### config.mk
export PLATFORM = asap7
export DESIGN_NAME = core_ifu_fetch_ctrl_flat
export DESIGN_NICKNAME = d
export VERILOG_FILES = /design/src/rtl/core_ifu_fetch_ctrl_if.sv /design/src/rtl/core_ifu_fetch_ctrl.sv /design/src/flat_wrapper.sv
export SDC_FILE = /design/constraint.sdc
export NUM_CORES = 1
export LEC_CHECK = 0
export BUFFER_PORTS_ARGS = -buffer_cell BUFx2_ASAP7_75t_R
export CORE_MARGIN = 2
export CORE_UTILIZATION = 66
export CORNER = BC
export DETAILED_ROUTE_END_ITERATION = 12
export PLACE_DENSITY = 0.95
export SYNTH_ARGS = -nofsm -noshare
export SYNTH_HDL_FRONTEND = slang
export SYNTH_SLANG_ARGS = --single-unit
export TNS_END_PERCENT = 1
### constraint.sdc
# times in ps, capacitances in fF
create_clock -name clk -period 960 [get_ports clk]
set_clock_uncertainty 10 [all_clocks]
set_input_delay 192 -clock clk [delete_from_list [all_inputs] [get_ports clk]]
set_output_delay 192 -clock clk [all_outputs]
set_load 5 [all_outputs]
### src/rtl/core_ifu_fetch_ctrl_if.sv
// Interface bundling every non-clock/reset signal of the IFU fetch controller.
//   slave  : view used by core_ifu_fetch_ctrl
//   master : view used by whoever drives the controller (fetch generator, bus, consumer)
// Signals: flush, fetch_rx_* (request in), bus_req_* (request out), bus_rsp_* (response in),
//          fetch_tx_* (instruction out), outstanding (live in-flight count).
interface core_ifu_fetch_ctrl_if #(
    parameter int unsigned ADDR_WIDTH = 32,
    parameter int unsigned DATA_WIDTH = 32,
    parameter int unsigned BUF_DEPTH  = 8,
    parameter int unsigned CNT_W      = $clog2(BUF_DEPTH + 1)
);
    logic                  flush;
    logic                  fetch_rx_valid;
    logic                  fetch_rx_ready;
    logic [ADDR_WIDTH-1:0] fetch_rx_addr;
    logic                  bus_req_valid;
    logic                  bus_req_ready;
    logic [ADDR_WIDTH-1:0] bus_req_addr;
    logic                  bus_rsp_valid;
    logic [DATA_WIDTH-1:0] bus_rsp_data;
    logic                  bus_rsp_err;
    logic                  fetch_tx_valid;
    logic                  fetch_tx_ready;
    logic [DATA_WIDTH-1:0] fetch_tx_inst;
    logic [ADDR_WIDTH-1:0] fetch_tx_addr;
    logic                  fetch_tx_err;
    logic [CNT_W-1:0]      outstanding;

    modport slave (
        input  flush, fetch_rx_valid, fetch_rx_addr, bus_req_ready,
               bus_rsp_valid, bus_rsp_data, bus_rsp_err, fetch_tx_ready,
        output fetch_rx_ready, bus_req_valid, bus_req_addr,
               fetch_tx_valid, fetch_tx_inst, fetch_tx_addr, fetch_tx_err, outstanding
    );

    modport master (
        output flush, fetch_rx_valid, fetch_rx_addr, bus_req_ready,
               bus_rsp_valid, bus_rsp_data, bus_rsp_err, fetch_tx_ready,
        input  fetch_rx_ready, bus_req_valid, bus_req_addr,
               fetch_tx_valid, fetch_tx_inst, fetch_tx_addr, fetch_tx_err, outstanding
    );
endinterface

### src/rtl/core_ifu_fetch_ctrl.sv
// IFU fetch controller: forwards fetch requests to an in-order ready/valid instruction bus,
// remembers request addresses, pairs each response with its address in a FWFT output buffer
// and throttles issue with credits so the buffer can never overflow. A flush discards the
// buffer and turns every in-flight request into a pending drop.
// Ports:
//   clk  - rising-edge clock
//   rstn - asynchronous active-low reset; all outputs forced to 0 while low
//   io   - core_ifu_fetch_ctrl_if.slave (request, bus, response, instruction, count signals)
module core_ifu_fetch_ctrl #(
    parameter int unsigned ADDR_WIDTH      = 32,
    parameter int unsigned DATA_WIDTH      = 32,
    parameter int unsigned MAX_OUTSTANDING = 4,
    parameter int unsigned BUF_DEPTH       = 8,
    parameter int unsigned CNT_W           = $clog2(BUF_DEPTH + 1)
) (
    input logic                 clk,
    input logic                 rstn,
    core_ifu_fetch_ctrl_if.slave io
);
    localparam int unsigned AqPtrW  = (MAX_OUTSTANDING > 1) ? $clog2(MAX_OUTSTANDING) : 1;
    localparam int unsigned BufPtrW = (BUF_DEPTH > 1) ? $clog2(BUF_DEPTH) : 1;
    localparam logic [CNT_W:0]     MaxOutW   = (CNT_W + 1)'(MAX_OUTSTANDING);
    localparam logic [CNT_W:0]     BufDepthW = (CNT_W + 1)'(BUF_DEPTH);
    localparam logic [AqPtrW-1:0]  AqLast    = AqPtrW'(MAX_OUTSTANDING - 1);
    localparam logic [BufPtrW-1:0] BufLast   = BufPtrW'(BUF_DEPTH - 1);

    logic [CNT_W-1:0]   out_q, out_d, drop_q, drop_d, buf_cnt_q, buf_cnt_d;
    logic [AqPtrW-1:0]  aq_wptr_q, aq_wptr_d, aq_rptr_q, aq_rptr_d;
    logic [BufPtrW-1:0] buf_wptr_q, buf_wptr_d, buf_rptr_q, buf_rptr_d;

    logic [ADDR_WIDTH-1:0] aq_mem_q   [MAX_OUTSTANDING];
    logic [ADDR_WIDTH-1:0] buf_addr_q [BUF_DEPTH];
    logic [DATA_WIDTH-1:0] buf_data_q [BUF_DEPTH];
    logic                  buf_err_q  [BUF_DEPTH];

    logic [CNT_W:0] out_drop_sum, out_buf_sum;
    logic credit_ok, issue, rsp_drop, rsp_live, push, pop, tx_valid;

    always_comb begin
        out_drop_sum = {1'b0, out_q} + {1'b0, drop_q};
        out_buf_sum  = {1'b0, out_q} + {1'b0, buf_cnt_q};
        // Second term reserves a buffer slot for every in-flight request.
        credit_ok    = (out_drop_sum < MaxOutW) && (out_buf_sum < BufDepthW);
        issue        = io.fetch_rx_valid && io.bus_req_ready && credit_ok && !io.flush;
        rsp_drop     = io.bus_rsp_valid && (drop_q != '0);
        rsp_live     = io.bus_rsp_valid && (drop_q == '0) && (out_q != '0);
        push         = rsp_live && !io.flush;
        tx_valid     = (buf_cnt_q != '0);
        pop          = tx_valid && io.fetch_tx_ready;
    end

    always_comb begin
        out_d      = out_q;
        drop_d     = drop_q;
        buf_cnt_d  = buf_cnt_q;
        aq_wptr_d  = aq_wptr_q;
        aq_rptr_d  = aq_rptr_q;
        buf_wptr_d = buf_wptr_q;
        buf_rptr_d = buf_rptr_q;
        if (io.flush) begin
            // Every live request becomes a drop, except one answered in this very cycle.
            drop_d     = drop_q + out_q - CNT_W'(rsp_drop) - CNT_W'(rsp_live);
            out_d      = '0;
            buf_cnt_d  = '0;
            aq_wptr_d  = '0;
            aq_rptr_d  = '0;
            buf_wptr_d = '0;
            buf_rptr_d = '0;
        end else begin
            drop_d    = drop_q - CNT_W'(rsp_drop);
            out_d     = out_q + CNT_W'(issue) - CNT_W'(rsp_live);
            buf_cnt_d = buf_cnt_q + CNT_W'(push) - CNT_W'(pop);
            if (issue) aq_wptr_d = (aq_wptr_q == AqLast) ? '0 : aq_wptr_q + 1'b1;
            if (rsp_live) aq_rptr_d = (aq_rptr_q == AqLast) ? '0 : aq_rptr_q + 1'b1;
            if (push) buf_wptr_d = (buf_wptr_q == BufLast) ? '0 : buf_wptr_q + 1'b1;
            if (pop) buf_rptr_d = (buf_rptr_q == BufLast) ? '0 : buf_rptr_q + 1'b1;
        end
    end

    always_ff @(posedge clk or negedge rstn) begin
        if (!rstn) begin
            out_q      <= '0;
            drop_q     <= '0;
            buf_cnt_q  <= '0;
            aq_wptr_q  <= '0;
            aq_rptr_q  <= '0;
            buf_wptr_q <= '0;
            buf_rptr_q <= '0;
        end else begin
            out_q      <= out_d;
            drop_q     <= drop_d;
            buf_cnt_q  <= buf_cnt_d;
            aq_wptr_q  <= aq_wptr_d;
            aq_rptr_q  <= aq_rptr_d;
            buf_wptr_q <= buf_wptr_d;
            buf_rptr_q <= buf_rptr_d;
        end
    end

    // Storage needs no reset: occupancy is tracked by the counters above.
    always_ff @(posedge clk) begin
        if (issue) aq_mem_q[aq_wptr_q] <= io.fetch_rx_addr;
        if (push) begin
            buf_addr_q[buf_wptr_q] <= aq_mem_q[aq_rptr_q];
            buf_data_q[buf_wptr_q] <= io.bus_rsp_data;
            buf_err_q[buf_wptr_q]  <= io.bus_rsp_err;
        end
    end

    // Outputs are gated with rstn so they read 0 for the whole reset window.
    always_comb begin
        io.bus_req_valid  = rstn && io.fetch_rx_valid && credit_ok && !io.flush;
        io.fetch_rx_ready = rstn && io.bus_req_ready && credit_ok && !io.flush;
        io.bus_req_addr   = rstn ? io.fetch_rx_addr : '0;
        io.fetch_tx_valid = rstn && tx_valid;
        io.fetch_tx_inst  = rstn ? buf_data_q[buf_rptr_q] : '0;
        io.fetch_tx_addr  = rstn ? buf_addr_q[buf_rptr_q] : '0;
        io.fetch_tx_err   = rstn && buf_err_q[buf_rptr_q];
        io.outstanding    = rstn ? out_q : '0;
    end

    buf_no_overflow_a: assert property (@(posedge clk) disable iff (!rstn)
        !(push && !pop && (buf_cnt_q == CNT_W'(BUF_DEPTH))));
endmodule

### src/flat_wrapper.sv
// flat-port wrapper written by rule: the top's interface ports become plain ports
module core_ifu_fetch_ctrl_flat 
#(
    parameter int unsigned ADDR_WIDTH      = 32,
    parameter int unsigned DATA_WIDTH      = 32,
    parameter int unsigned MAX_OUTSTANDING = 4,
    parameter int unsigned BUF_DEPTH       = 8,
    parameter int unsigned CNT_W           = $clog2(BUF_DEPTH + 1)
)
  (clk, rstn, io_flush, io_fetch_rx_valid, io_fetch_rx_addr, io_bus_req_ready, io_bus_rsp_valid, io_bus_rsp_data, io_bus_rsp_err, io_fetch_tx_ready, io_fetch_rx_ready, io_bus_req_valid, io_bus_req_addr, io_fetch_tx_valid, io_fetch_tx_inst, io_fetch_tx_addr, io_fetch_tx_err, io_outstanding);
  core_ifu_fetch_ctrl_if #(.ADDR_WIDTH(ADDR_WIDTH), .DATA_WIDTH(DATA_WIDTH), .BUF_DEPTH(BUF_DEPTH), .CNT_W(CNT_W)) io_i ();
  input logic clk;
  input logic rstn;
  input wire logic [$bits(io_i.flush)-1:0] io_flush;
  input wire logic [$bits(io_i.fetch_rx_valid)-1:0] io_fetch_rx_valid;
  input wire logic [$bits(io_i.fetch_rx_addr)-1:0] io_fetch_rx_addr;
  input wire logic [$bits(io_i.bus_req_ready)-1:0] io_bus_req_ready;
  input wire logic [$bits(io_i.bus_rsp_valid)-1:0] io_bus_rsp_valid;
  input wire logic [$bits(io_i.bus_rsp_data)-1:0] io_bus_rsp_data;
  input wire logic [$bits(io_i.bus_rsp_err)-1:0] io_bus_rsp_err;
  input wire logic [$bits(io_i.fetch_tx_ready)-1:0] io_fetch_tx_ready;
  output wire logic [$bits(io_i.fetch_rx_ready)-1:0] io_fetch_rx_ready;
  output wire logic [$bits(io_i.bus_req_valid)-1:0] io_bus_req_valid;
  output wire logic [$bits(io_i.bus_req_addr)-1:0] io_bus_req_addr;
  output wire logic [$bits(io_i.fetch_tx_valid)-1:0] io_fetch_tx_valid;
  output wire logic [$bits(io_i.fetch_tx_inst)-1:0] io_fetch_tx_inst;
  output wire logic [$bits(io_i.fetch_tx_addr)-1:0] io_fetch_tx_addr;
  output wire logic [$bits(io_i.fetch_tx_err)-1:0] io_fetch_tx_err;
  output wire logic [$bits(io_i.outstanding)-1:0] io_outstanding;
  assign io_i.flush = io_flush;
  assign io_i.fetch_rx_valid = io_fetch_rx_valid;
  assign io_i.fetch_rx_addr = io_fetch_rx_addr;
  assign io_i.bus_req_ready = io_bus_req_ready;
  assign io_i.bus_rsp_valid = io_bus_rsp_valid;
  assign io_i.bus_rsp_data = io_bus_rsp_data;
  assign io_i.bus_rsp_err = io_bus_rsp_err;
  assign io_i.fetch_tx_ready = io_fetch_tx_ready;
  assign io_fetch_rx_ready = io_i.fetch_rx_ready;
  assign io_bus_req_valid = io_i.bus_req_valid;
  assign io_bus_req_addr = io_i.bus_req_addr;
  assign io_fetch_tx_valid = io_i.fetch_tx_valid;
  assign io_fetch_tx_inst = io_i.fetch_tx_inst;
  assign io_fetch_tx_addr = io_i.fetch_tx_addr;
  assign io_fetch_tx_err = io_i.fetch_tx_err;
  assign io_outstanding = io_i.outstanding;
  core_ifu_fetch_ctrl #(.ADDR_WIDTH(ADDR_WIDTH), .DATA_WIDTH(DATA_WIDTH), .MAX_OUTSTANDING(MAX_OUTSTANDING), .BUF_DEPTH(BUF_DEPTH), .CNT_W(CNT_W)) u_core (.clk(clk), .rstn(rstn), .io(io_i));
endmodule
Word-level counts from Yosys, hierarchy flattened

Memories as Yosys holds them, arrays and structs flattened.
Cells that the tools add are included.
Widths: inputs -> output; s select.

Equality and inequality tests: 4
Reductions and logical operators: 26
Mux-type cells: 23
Add/sub/neg operators: 14
Order comparisons: 2

Operators by type and width:

| kind                | count |
|---|---|
| $mux 32             | 3 |
| $sub 4x1->4         | 5 |
| $mux 3              | 6 |
| $logic_and 1x1->1   | 17 |
| $mux 4              | 4 |
| $mux 2              | 6 |
| $reduce_bool 4->1   | 3 |
| $add 4x4->5         | 2 |
| $add 4x1->4         | 2 |
| $reduce_bool 2->1   | 4 |
| $add 3x1->3 const B | 2 |
| $eq 3x3->1 const B  | 2 |
| $lt 5x3->1 const B  | 1 |
| $lt 5x4->1 const B  | 1 |
| $add 2x1->2 const B | 2 |
| $add 4x4->4         | 1 |
| $eq 2x2->1 const B  | 2 |
| $logic_not 4->1     | 1 |
| $mux 1              | 4 |
| $logic_not 1->1     | 1 |

Register bits: 22
Memories: 4
Bits in writable memories: 648
Output and inout bits: 104
Word-level logic and storage cells: 80

Memories:

| name              | depth | bits a word | rd ports | clocked after memory_dff | write ports | RTL line                  | text |
|---|---|---|---|---|---|---|---|
| u_core.buf_addr_q | 8     | 32          | 1        | 0                        | 1           | core_ifu_fetch_ctrl.sv:32 | `logic [ADDR_WIDTH-1:0] buf_addr_q [BUF_DEPTH];` |
| u_core.buf_data_q | 8     | 32          | 1        | 0                        | 1           | core_ifu_fetch_ctrl.sv:33 | `logic [DATA_WIDTH-1:0] buf_data_q [BUF_DEPTH];` |
| u_core.aq_mem_q   | 4     | 32          | 1        | 0                        | 1           | core_ifu_fetch_ctrl.sv:31 | `logic [ADDR_WIDTH-1:0] aq_mem_q [MAX_OUTSTANDING];` |
| u_core.buf_err_q  | 8     | 1           | 1        | 0                        | 1           | core_ifu_fetch_ctrl.sv:34 | `logic buf_err_q [BUF_DEPTH];` |

Longest topological paths before layout

Gate-level depths: netlist (run 1).

Depth in word-level cells: 8
Gate-level depth with buffers: 10
Gate-level depth less buffers: 9

Worst setup path before layout (run 1)

Ideal clock, no wire load.

Path kind: in2out
Start: in io_flush
End: out io_bus_req_valid
Data required time: 758.0 ps
Stages on the path: 6
Arrival time: 317.2 ps
Path slack: 440.8 ps
Path buffers: 2
Cells stage by stage: BUFx2 -> BUFx2 -> OR3x1 -> OR4x1 -> NOR2x1 -> AND2x2

Longest elaborated chain between the ends: 2

Ends and longest elaborated chain:

| element           | RTL line                   | text |
|---|---|---|
| from (decl)       | flat_wrapper.sv:14         | `input wire logic [$bits(io_i.flush)-1:0] io_flush;` |
| $logic_not 1->1   | core_ifu_fetch_ctrl.sv:112 | `io.bus_req_valid = rstn && io.fetch_rx_valid && credit_ok && !io.flush;` |
| $logic_and 1x1->1 | core_ifu_fetch_ctrl.sv:112 |  |
| to (decl)         | flat_wrapper.sv:23         | `output wire logic [$bits(io_i.bus_req_valid)-1:0] io_bus_req_valid;` |

No other way between the ends.

Worst setup path in the final report (run 1)

Start: reg u_core.buf_rptr_q[0]
End: out io_fetch_tx_addr[19]

Longest elaborated chain between the ends: 2

Ends and longest elaborated chain:

| element                | RTL line                   | text |
|---|---|---|
| from (decl)            | core_ifu_fetch_ctrl.sv:29  | `logic [BufPtrW-1:0] buf_wptr_q, buf_wptr_d, buf_rptr_q, buf_rptr_d;` |
| from (signal assigned) | core_ifu_fetch_ctrl.sv:96  | `buf_rptr_q <= buf_rptr_d;` |
| $mem_v2 8x32           | -                          |  |
| $mux 32                | core_ifu_fetch_ctrl.sv:117 | `io.fetch_tx_addr = rstn ? buf_addr_q[buf_rptr_q] : '0;` |
| to (decl)              | flat_wrapper.sv:27         | `output wire logic [$bits(io_i.fetch_tx_addr)-1:0] io_fetch_tx_addr;` |

No other way between the ends.

==> impl_metrics.yaml, run 1 <==
status:
  status: "completed"
critical_path:
  critPathMaxStageDelay_ps: 121
  cp_data_arrival_time_ps: 449
  cp-start-kind: "flip-flop"
  path_common_cell: "OA211x2"
  critical_path.max_fanout: 118
  cp.required_ps: 758
  endpoint_kind: "output pin"
  path_cells: "BUFx6f, OA211x2, OR3x1, OA211x2, BUFx2"
  critPathBufInv: 2
  worstSetupPathType: "reg -> out"
  slowest_stage: "DFFASRHQNx1"
  path_delay_family: "flip-flops"
layout:
  final_common_cell: "NAND2x1"
  most-common-layout-cells: "NAND2x1, DFFHQNx1, OA21x2"
  n_fill_cell: 3279
  areaGrowthSynthToFinish_pct: 3.13
  drive_gt1_share_pct: 35.5
  n_antenna_cell: 0
  nNetsFinal: 3695
floorplan:
  num_rows: 97
  core_um2: 690
  start_util_pct: 66.7
  die_w_um: 30.4
  dieArea_um2: 925
  io_pins: 176
  die_height_um: 30.4
logic_synthesis:
  yosys_warnings: 1
  syn_area_per_cell_um2: 0.126
  synth_ff_type: "DFFHQNx1"
  synth_cells: 3652
  yosysUniqueCellTypes: 35
  synthArstFlopShare_pct: 3.28
  ys_seq_area_share_pct: 42.8
  synth_seq_cells: 670
  synth.cell_area_um2: 461
clocking:
  cts-htree-levels: 2
  cts_buffers: 35
  cts_tree: "built"
  cts-hold-fix-buffers: 0
  clk_latency_ps: 72
  cts_setup_buffers: 0
  cts_sinks: 670
  post_cts_resized: 0
  clock_path_buffers: 3
  clock-root-buffer: "BUFx8"
  clk_pin_slew_worst_paths_ps: 19
routing:
  wire_per_inst_um: 2.36
  vias_per_cell: 7.97
  vias: 31000
  drcViolationCount: 0
  drtIter0Drc: 797
  firstDrtPassIters: 4
  drt_wl_total_mm: 9.16
  drtAntennaViolNets: 0
min_path:
  hold_path.class: "reg -> reg"
place:
  gp_congestion: 0.556
  place_ws_ps: 348
  port_buffers: 175
  hpwl_mm: 5.37
timing:
  hold_violations: 0
  fin_crit_ps: 651
  setup_viol: 0
  tightest_slew_ps: 294
  finalCritPeriodShare_pct: 67.8
  setup_ws_ps: 309
  relSlewSlack_pct: 8.21
  timing.setup.tns_ps: 0
  slew_violations: 0
  rsz0062_at_grt: "no"
  clock.fmax_ghz: 1.54
run:
  drv_cap: 0
global_routing:
  grt_max_degree: 120
  grtUsageTotal_pct: 11.4
  overflow: 0
  grt_first_pass_wirelength_mm: 14.2
  grt_pass1_vias: 27400
pwr:
  max-vdd-ir-drop_mv: 2.73
  power_per_cell_area_mw_per_mm2: 6570
  leakagePower_uw: 0.333
==> worst paths after layout <==
check                                startpoint                        to  slack, ps  depth (start not counted)
max reg2reg                 u_core.aq_rptr_q[1]  u_core.buf_addr_q[1][20]        552                          5
min in group asynchronous                  rstn           u_core.out_q[3]        178                          2
max                        u_core.buf_rptr_q[0]      io_fetch_tx_addr[19]        309                          5
min                         u_core.aq_wptr_q[1]       u_core.aq_wptr_q[1]         33                          1
max in group asynchronous                  rstn      u_core.buf_wptr_q[2]        724                          2
min reg2reg                 u_core.aq_wptr_q[1]       u_core.aq_wptr_q[1]         33                          1
==> per-layer routing <==
layer,track usage [%],vias up,wire [um]
M7,0,-,0
M6,0,0,3
M5,1.62,4,181
M4,2.75,186,1220
M3,23.4,2116,4430
M2,27.8,16800,3330
M1,-,11900,-
==> cell type report <==
type / count / area, um2 / area share [%]
inverter: 345 / 15.1 / 3.18
timing repair buffer: 195 / 15.0 / 3.15
sequential: 670 / 197 / 41.5
tap: 243 / 7.09 / 1.49
tie: 22 / 0.962 / 0.203
multi-input combinational: 2350 / 225 / 47.4
clock inverter: 9 / 1.28 / 0.270
clock buffer: 50 / 13.0 / 2.74
==> registers in the layout (all words and copies together) (netlist names) <==
name               flops
u_core.buf_err_q       8
u_core.aq_rptr_q       2
u_core.aq_mem_q      128
u_core.aq_wptr_q       2
u_core.buf_rptr_q      3
u_core.out_q           4
u_core.buf_cnt_q       4
u_core.buf_addr_q    256
u_core.drop_q          4
u_core.buf_data_q    256
u_core.buf_wptr_q      3
==> cell usage after synthesis (all sizes together), types with 4 or more instances <==
master,n,area (um2)
NAND2,690,60.4
DFFHQN,648,189
OA21,520,53.1
INV,345,15.1
AO21,333,29.1
OA211,293,34.2
BUF,286,23.3
NOR2,172,15.0
AND2,120,10.5
OR3,76,6.65
OR2,68,5.95
DFFASRHQN,22,8.34
XNOR2,16,2.57
AND3,14,1.22
OR4,14,1.43
OR5,7,0.816
OAI21,6,0.700
AND4,5,0.525
FA,4,0.816
==> worst reg2reg max path, stage delays in order (launching register included) <==
cell	delay, ps
DFFASRHQNx1	126
INVx1	115
OA211x2	71
AO21x1	35
OR2x2	31
OA21x2	13
==> stage by stage <==
stage | std cells | hold WS, ps | total power [uW] | area [um2] | util, %
3_3_place_gp | 3825 | 31.2 | 2380 | 461 | 66.8
6_report | 3884 | 32.6 | 3120 | 475 | 68.8
3_5_place_dp | 3825 | 32.4 | 2390 | 461 | 66.8
5_1_grt | 3884 | 33.5 | 3180 | 475 | 68.8
2_1_floorplan | 3673 | 29.8 | 2220 | 462 | -
4_1_cts | 3884 | 32.6 | 3110 | 475 | 68.8
==> logic make-up after synthesis <==
kind of cell | share of synthesized area, %
fa+ha+maj | 0.177
xor+xnor | 0.557
flops | 42.8
compound gates | 25.7
other cells | 0.00950
simple gates | 22.4
buf+inv | 8.33
==> power by group <==
group / switching [uW] / internal [uW]
clock: 371 / 384
sequential: 80.5 / 1180
combinational: 535 / 564
(Power assumes the default switching activity.)
==> run 2, diff against run 1 <==
--- a/config.mk
+++ b/config.mk
@@ -7,10 +7,10 @@
 export LEC_CHECK = 0
 export BUFFER_PORTS_ARGS = -buffer_cell BUFx2_ASAP7_75t_R
 export CORE_MARGIN = 2
-export CORE_UTILIZATION = 66
+export CORE_UTILIZATION = 62
 export CORNER = BC
 export DETAILED_ROUTE_END_ITERATION = 12
-export PLACE_DENSITY = 0.95
+export PLACE_DENSITY = 0.9
 export SYNTH_ARGS = -nofsm -noshare
 export SYNTH_HDL_FRONTEND = slang
 export SYNTH_SLANG_ARGS = --single-unit
==> constraint.sdc (replaced) <==
# times in ps, capacitances in fF
create_clock -name clk -period 660 [get_ports clk]
set_clock_uncertainty 10 [all_clocks]
set_input_delay 132 -clock clk [delete_from_list [all_inputs] [get_ports clk]]
set_output_delay 132 -clock clk [all_outputs]
set_load 5 [all_outputs]
==> run 2 against run 1 <==
  * Clock power increased by 48%
  * Die area increased by 5.6%
  * Cell area increased by 0.59%
  * Sequential power increased by 45%
  * Worst setup slack got worse by 230 ps
  * Utilization decreased by 3.7 points
  * Wire length about the same
  * Via count decreased by 0.51%
  * Critical path type unchanged
  * Highest routed layer is now M5
==> impl_metrics.yaml, run 2 (synthesized netlist as in run 1, its figures left out) <==
clocking:
  post_cts_resized: 0
  clk_pin_slew_worst_paths_ps: 16
  clock-root-buffer: "BUFx8"
  clock_path_buffers: 3
  cts_buffers: 35
  clk_latency_ps: 76
  cts-htree-levels: 2
  cts_sinks: 670
  cts_tree: "built"
  cts_setup_buffers: 0
  cts-hold-fix-buffers: 0
critical_path:
  slowest_stage: "OA211x2"
  cp_data_arrival_time_ps: 436
  path_delay_family: "compound AO/OA/AOI/OAI gates"
  path_common_cell: "OA211x2"
  rrSetupSlack_ps: 291
  critical_path.max_fanout: 114
  endpoint_kind: "output pin"
  cp.required_ps: 518
  worstSetupPathType: "reg -> out"
  critPathMaxStageDelay_ps: 90
  cp-start-kind: "flip-flop"
  path_cells: "BUFx24, BUFx16f, OA211x2, OR3x1, OA211x2, BUFx2"
  critPathBufInv: 3
place:
  gp_congestion: 0.563
  port_buffers: 175
  placedCellCount: 3834
  hpwl_mm: 5.36
pwr:
  power_per_cell_area_mw_per_mm2: 9540
  leakagePower_uw: 0.338
  max-vdd-ir-drop_mv: 5.60
floorplan:
  num_rows: 100
  io_pins: 176
  core_um2: 733
  start_util_pct: 62.8
  die_height_um: 31.3
  dieArea_um2: 977
  die_w_um: 31.3
layout:
  n_fill_cell: 3642
  nNetsFinal: 3701
  largest_registers: "u_core.buf_addr_q (256), u_core.buf_data_q (256), u_core.aq_mem_q (128)"
  final_common_cell: "NAND2x1"
  most-common-layout-cells: "NAND2x1, DFFHQNx1, OA21x2"
  multi_input_area_um2: 225
  drive_gt1_share_pct: 35.7
  final_cells: 3902
  areaGrowthSynthToFinish_pct: 3.74
  final_core_util_pct: 65.2
  ff_latch_area_um2: 197
  n_antenna_cell: 0
global_routing:
  overflow: 0
  grtUsageTotal_pct: 10.9
  grt_first_pass_wirelength_mm: 14.2
  grt_max_degree: 328
  grt_pass1_vias: 27200
status:
  status: "completed"
timing:
  setup_viol: 0
  hold_violations: 0
  timing.setup.tns_ps: 0
  slew_violations: 0
  rsz0062_at_grt: "no"
  fin_crit_ps: 578
  tightest_slew_ps: 314
  relSlewSlack_pct: 1.85
  finalCritPeriodShare_pct: 87.5
  clock.fmax_ghz: 1.73
routing:
  drtIter0Drc: 747
  drtAntennaViolNets: 0
  wire_per_inst_um: 2.35
  route.m3.wl_mm: 4.36
  vias: 30800
  drt_wl_total_mm: 9.17
  firstDrtPassIters: 4
  m4_length_mm: 1.15
  drcViolationCount: 0
  vias_per_cell: 7.89
  wl_m2_mm: 3.47
min_path:
  hold_path.class: "reg -> reg"
run:
  drv_cap: 0
-- run 2: cell type report --
class / count / share of cell area [%]
Clock buffer: 57 / 2.87
Clock inverter: 6 / 0.174
Inverter: 345 / 3.16
Multi-Input combinational cell: 2350 / 47.2
Sequential cell: 670 / 41.3
Tap cell: 251 / 1.53
Tie cell: 22 / 0.201
Timing Repair Buffer: 201 / 3.61
-- run 2: where the power goes --
group	internal [uW]	switching [uW]
Clock	578	542
Combinational	829	779
Sequential	1720	107
Total	3130	1430
-- run 2: final timing paths --
kind                                      startpoint                   to  cells after the start
worst min-delay path             u_core.aq_wptr_q[1]  u_core.aq_wptr_q[1]                      1
worst max-delay path            u_core.buf_rptr_q[1]  io_fetch_tx_inst[1]                      6
worst max register to register       u_core.out_q[1]     u_core.drop_q[2]                      9
max in group asynchronous                       rstn  u_core.aq_wptr_q[1]                      2
worst min register to register   u_core.aq_wptr_q[1]  u_core.aq_wptr_q[1]                      1
min in group asynchronous                       rstn     u_core.drop_q[1]                      1
-- run 2: worst register-to-register path, stage by stage, from the launching register on --
cell and delay (ps):
DFFASRHQNx1 69, AND4x2 45, NOR3x1 36, NOR2x1 18, FAx1 72, NAND2x1 28
FAx1 18, XNOR2x2 24, XNOR2x2 20, AO21x1 13
-- run 2: metal layers --
metal,part of all wire [%],global-route usage [%],vias to the layer above
M3,47,21.9,1978
M4,13,2.49,171
M1,-,-,11900
M6,0,0,0
M2,38,27.3,16800
M5,2.1,1.56,0
M7,0,0,-
-- run 2: metrics by stage --
stage                     area, um2  power (uW)  worst slack (ps)  hold WS, ps
final                           478        4560              82.4         31.8
after global routing            478        4660              78.1         32.4
after CTS                       476        4540               104         31.8
after detailed placement        462        3470               184         31.6
after global placement          462        3460               188         31.1
after floorplan                 462        3230               261         29.8
==> run 3, diff against run 2 <==
--- a/config.mk
+++ b/config.mk
@@ -6,8 +6,10 @@
 export NUM_CORES = 1
 export LEC_CHECK = 0
 export BUFFER_PORTS_ARGS = -buffer_cell BUFx2_ASAP7_75t_R
+export CELL_PAD_IN_SITES_DETAIL_PLACEMENT = 0
+export CELL_PAD_IN_SITES_GLOBAL_PLACEMENT = 1
 export CORE_MARGIN = 2
-export CORE_UTILIZATION = 62
+export CORE_UTILIZATION = 49
 export CORNER = BC
 export DETAILED_ROUTE_END_ITERATION = 12
 export PLACE_DENSITY = 0.9
==> run 3 against run 2 <==
  * The run now ends with slew limit unresolved
  * Non-clock buffer count rose by 12
  * Highest routed layer unchanged
  * Combinational power barely moved
  * Hold slack improved by 0.52 ps
  * Sequential share of layout area fell by 0.26 points
  * First-iteration DRC count fell by 9.0%
  * Critical endpoint is now io_fetch_tx_addr[29]
  * Clock-buffer cell count fell by 4
  * Cell count rose by 1.2%
  * Flip-flop and latch count did not move
==> impl_metrics.yaml, run 3 (synthesized netlist as in run 1, its figures left out) <==
timing:
  clock.fmax_ghz: 1.52
  hold_violations: 0
  relSlewSlack_pct: -19.3
  timing.setup.tns_ps: 0
  finalCritPeriodShare_pct: 99.7
  holdWs_ps: 32.3
  tightest_slew_ps: 382
  slew_violations: 97
  setup_viol: 0
  fin_crit_ps: 658
  rsz0062_at_grt: "no"
critical_path:
  rrSetupSlack_ps: 289
  r2r_cells: 6
  timing.rr.end: "u_core.buf_data_q[7][14]"
  critical_path.max_fanout: 114
  cp_data_arrival_time_ps: 516
  endpoint_kind: "output pin"
  cp-start-kind: "flip-flop"
  worstSetupPathType: "reg -> out"
  r2r_start: "u_core.out_q[1]"
  cp.required_ps: 518
floorplan:
  die_height_um: 34.7
  num_rows: 112
  io_pins: 176
  dieArea_mm2: 0.00120
  die_w_um: 34.7
  core_um2: 924
  start_util_pct: 49.8
routing:
  drcViolationCount: 0
  drtAntennaViolNets: 0
  vias: 30900
  drtIter0Drc: 680
  wl_m2_mm: 4.27
  m4_length_um: 990
  vias_per_cell: 7.82
  wire_per_inst_um: 2.49
  firstDrtPassIters: 4
  route.m3.wl_mm: 4.40
  drt_wl_total_mm: 9.82
clocking:
  cts_buffers: 36
  cts_tree: "built"
  clock-root-buffer: "BUFx8"
  cts-htree-levels: 2
  post_cts_resized: 0
  clk_latency_ps: 76
  clock_path_buffers: 3
  clk_pin_slew_worst_paths_ps: 15
  cts_sinks: 670
layout:
  n_antenna_cell: 0
  final_common_cell: "NAND2x1"
  most-common-layout-cells: "NAND2x1, DFFHQNx1, OA21x2"
  drive_gt1_share_pct: 36.0
  n_fill_cell: 4725
  nNetsFinal: 3714
  largest_registers: "u_core.buf_addr_q (256), u_core.buf_data_q (256), u_core.aq_mem_q (128)"
  areaGrowthSynthToFinish_pct: 4.40
min_path:
  min_from: "u_core.aq_wptr_q[1]"
  hold_path_end: "u_core.aq_wptr_q[1]"
  whs_path_depth: 1
  hold_path.class: "reg -> reg"
pwr:
  leakagePower_uw: 0.341
  max-vdd-ir-drop_mv: 4.56
  power_per_cell_area_mw_per_mm2: 9680
global_routing:
  grt_pass1_vias: 26300
  global_route.usage.m3_pct: 17.5
  grt_use_m4_pct: 2.28
  grtUsageTotal_pct: 9.31
  grt_max_degree: 326
  grt_use_m2_pct: 24.6
  busiest_layer: "M2"
  overflow: 0
  grt_first_pass_wirelength_mm: 14.6
status:
  status: "complete, but fails checks"
  violations: "slew limit"
run:
  drv_cap: 0
place:
  hpwl_mm: 5.84
  port_buffers: 175
  gp_congestion: 0.552
-- run 3: changes by cell type in the layout (fill, tap and decap cells not counted), sizes merged --
cell	previous run	this run
INV	350	358
BUF	258	266
CKINVDC	1	0
-- run 3: what timing repair did --
action | CTS | global route
setup buffers | 0 | 0
endpoints found under the setup margin | 0 | 23
hold buffers | 0 | 0
-- run 3: final cells by class --
class	count	area (um2)	area share, %
clock buffers	53	14.6	3.04
clock inverters	13	1.28	0.267
inverters	345	15.1	3.14
multi-input cells	2350	225	46.9
flip-flops and latches	670	197	41.0
well taps	281	8.19	1.70
tie cells	22	0.962	0.200
repair buffers	213	18.1	3.76
-- run 3: layer usage --
layer | vias up | part of all wire [%]
M1 | 11900 | -
M2 | 17100 | 44
M3 | 1673 | 45
M4 | 137 | 10
M5 | 0 | 1.6
M6 | 0 | 0
M7 | - | 0
-- run 3: worst max path at each step --
stage	cells past startpoint	slack (ps)	startpoint	end
4_1_cts	5	122	u_core.buf_rptr_q[1]	io_fetch_tx_addr[26]
6_report	7	2	u_core.buf_rptr_q[1]	io_fetch_tx_addr[29]
3_5_place_dp	7	192	io_flush	u_core.buf_data_q[1][30]
5_1_grt	7	13	u_core.buf_rptr_q[1]	io_fetch_tx_addr[29]
3_3_place_gp	7	195	io_flush	u_core.buf_data_q[1][30]
2_1_floorplan	6	261	io_flush	io_bus_req_valid
-- run 3: worst max-delay path, stage by stage (launching register included) --
cell and delay, ps:
DFFASRHQNx1 57, BUFx24 32, BUFx16f 27, BUFx24 71, OA211x2 47, OR3x1 21, OA211x2 25, BUFx2 20
-- run 3: where the power goes --
group          leakage (uW)  switching [uW]  internal (uW)
clock network        0.0155             567            639
logic                 0.237             778            839
registers            0.0890             109           1720
total                 0.341            1450           3200
-- run 3: per-stage QoR --
stage | power (uW) | area, um2 | std cells | utilization [%] | setup slack [ps]
3_3_place_gp | 3480 | 464 | 3877 | 50.2 | 195
3_5_place_dp | 3480 | 464 | 3877 | 50.2 | 192
4_1_cts | 4640 | 479 | 3943 | 51.9 | 122
2_1_floorplan | 3230 | 462 | 3673 | - | 261
5_1_grt | 4770 | 481 | 3947 | 52.0 | 13.1
6_report | 4660 | 481 | 3947 | 52.0 | 1.90
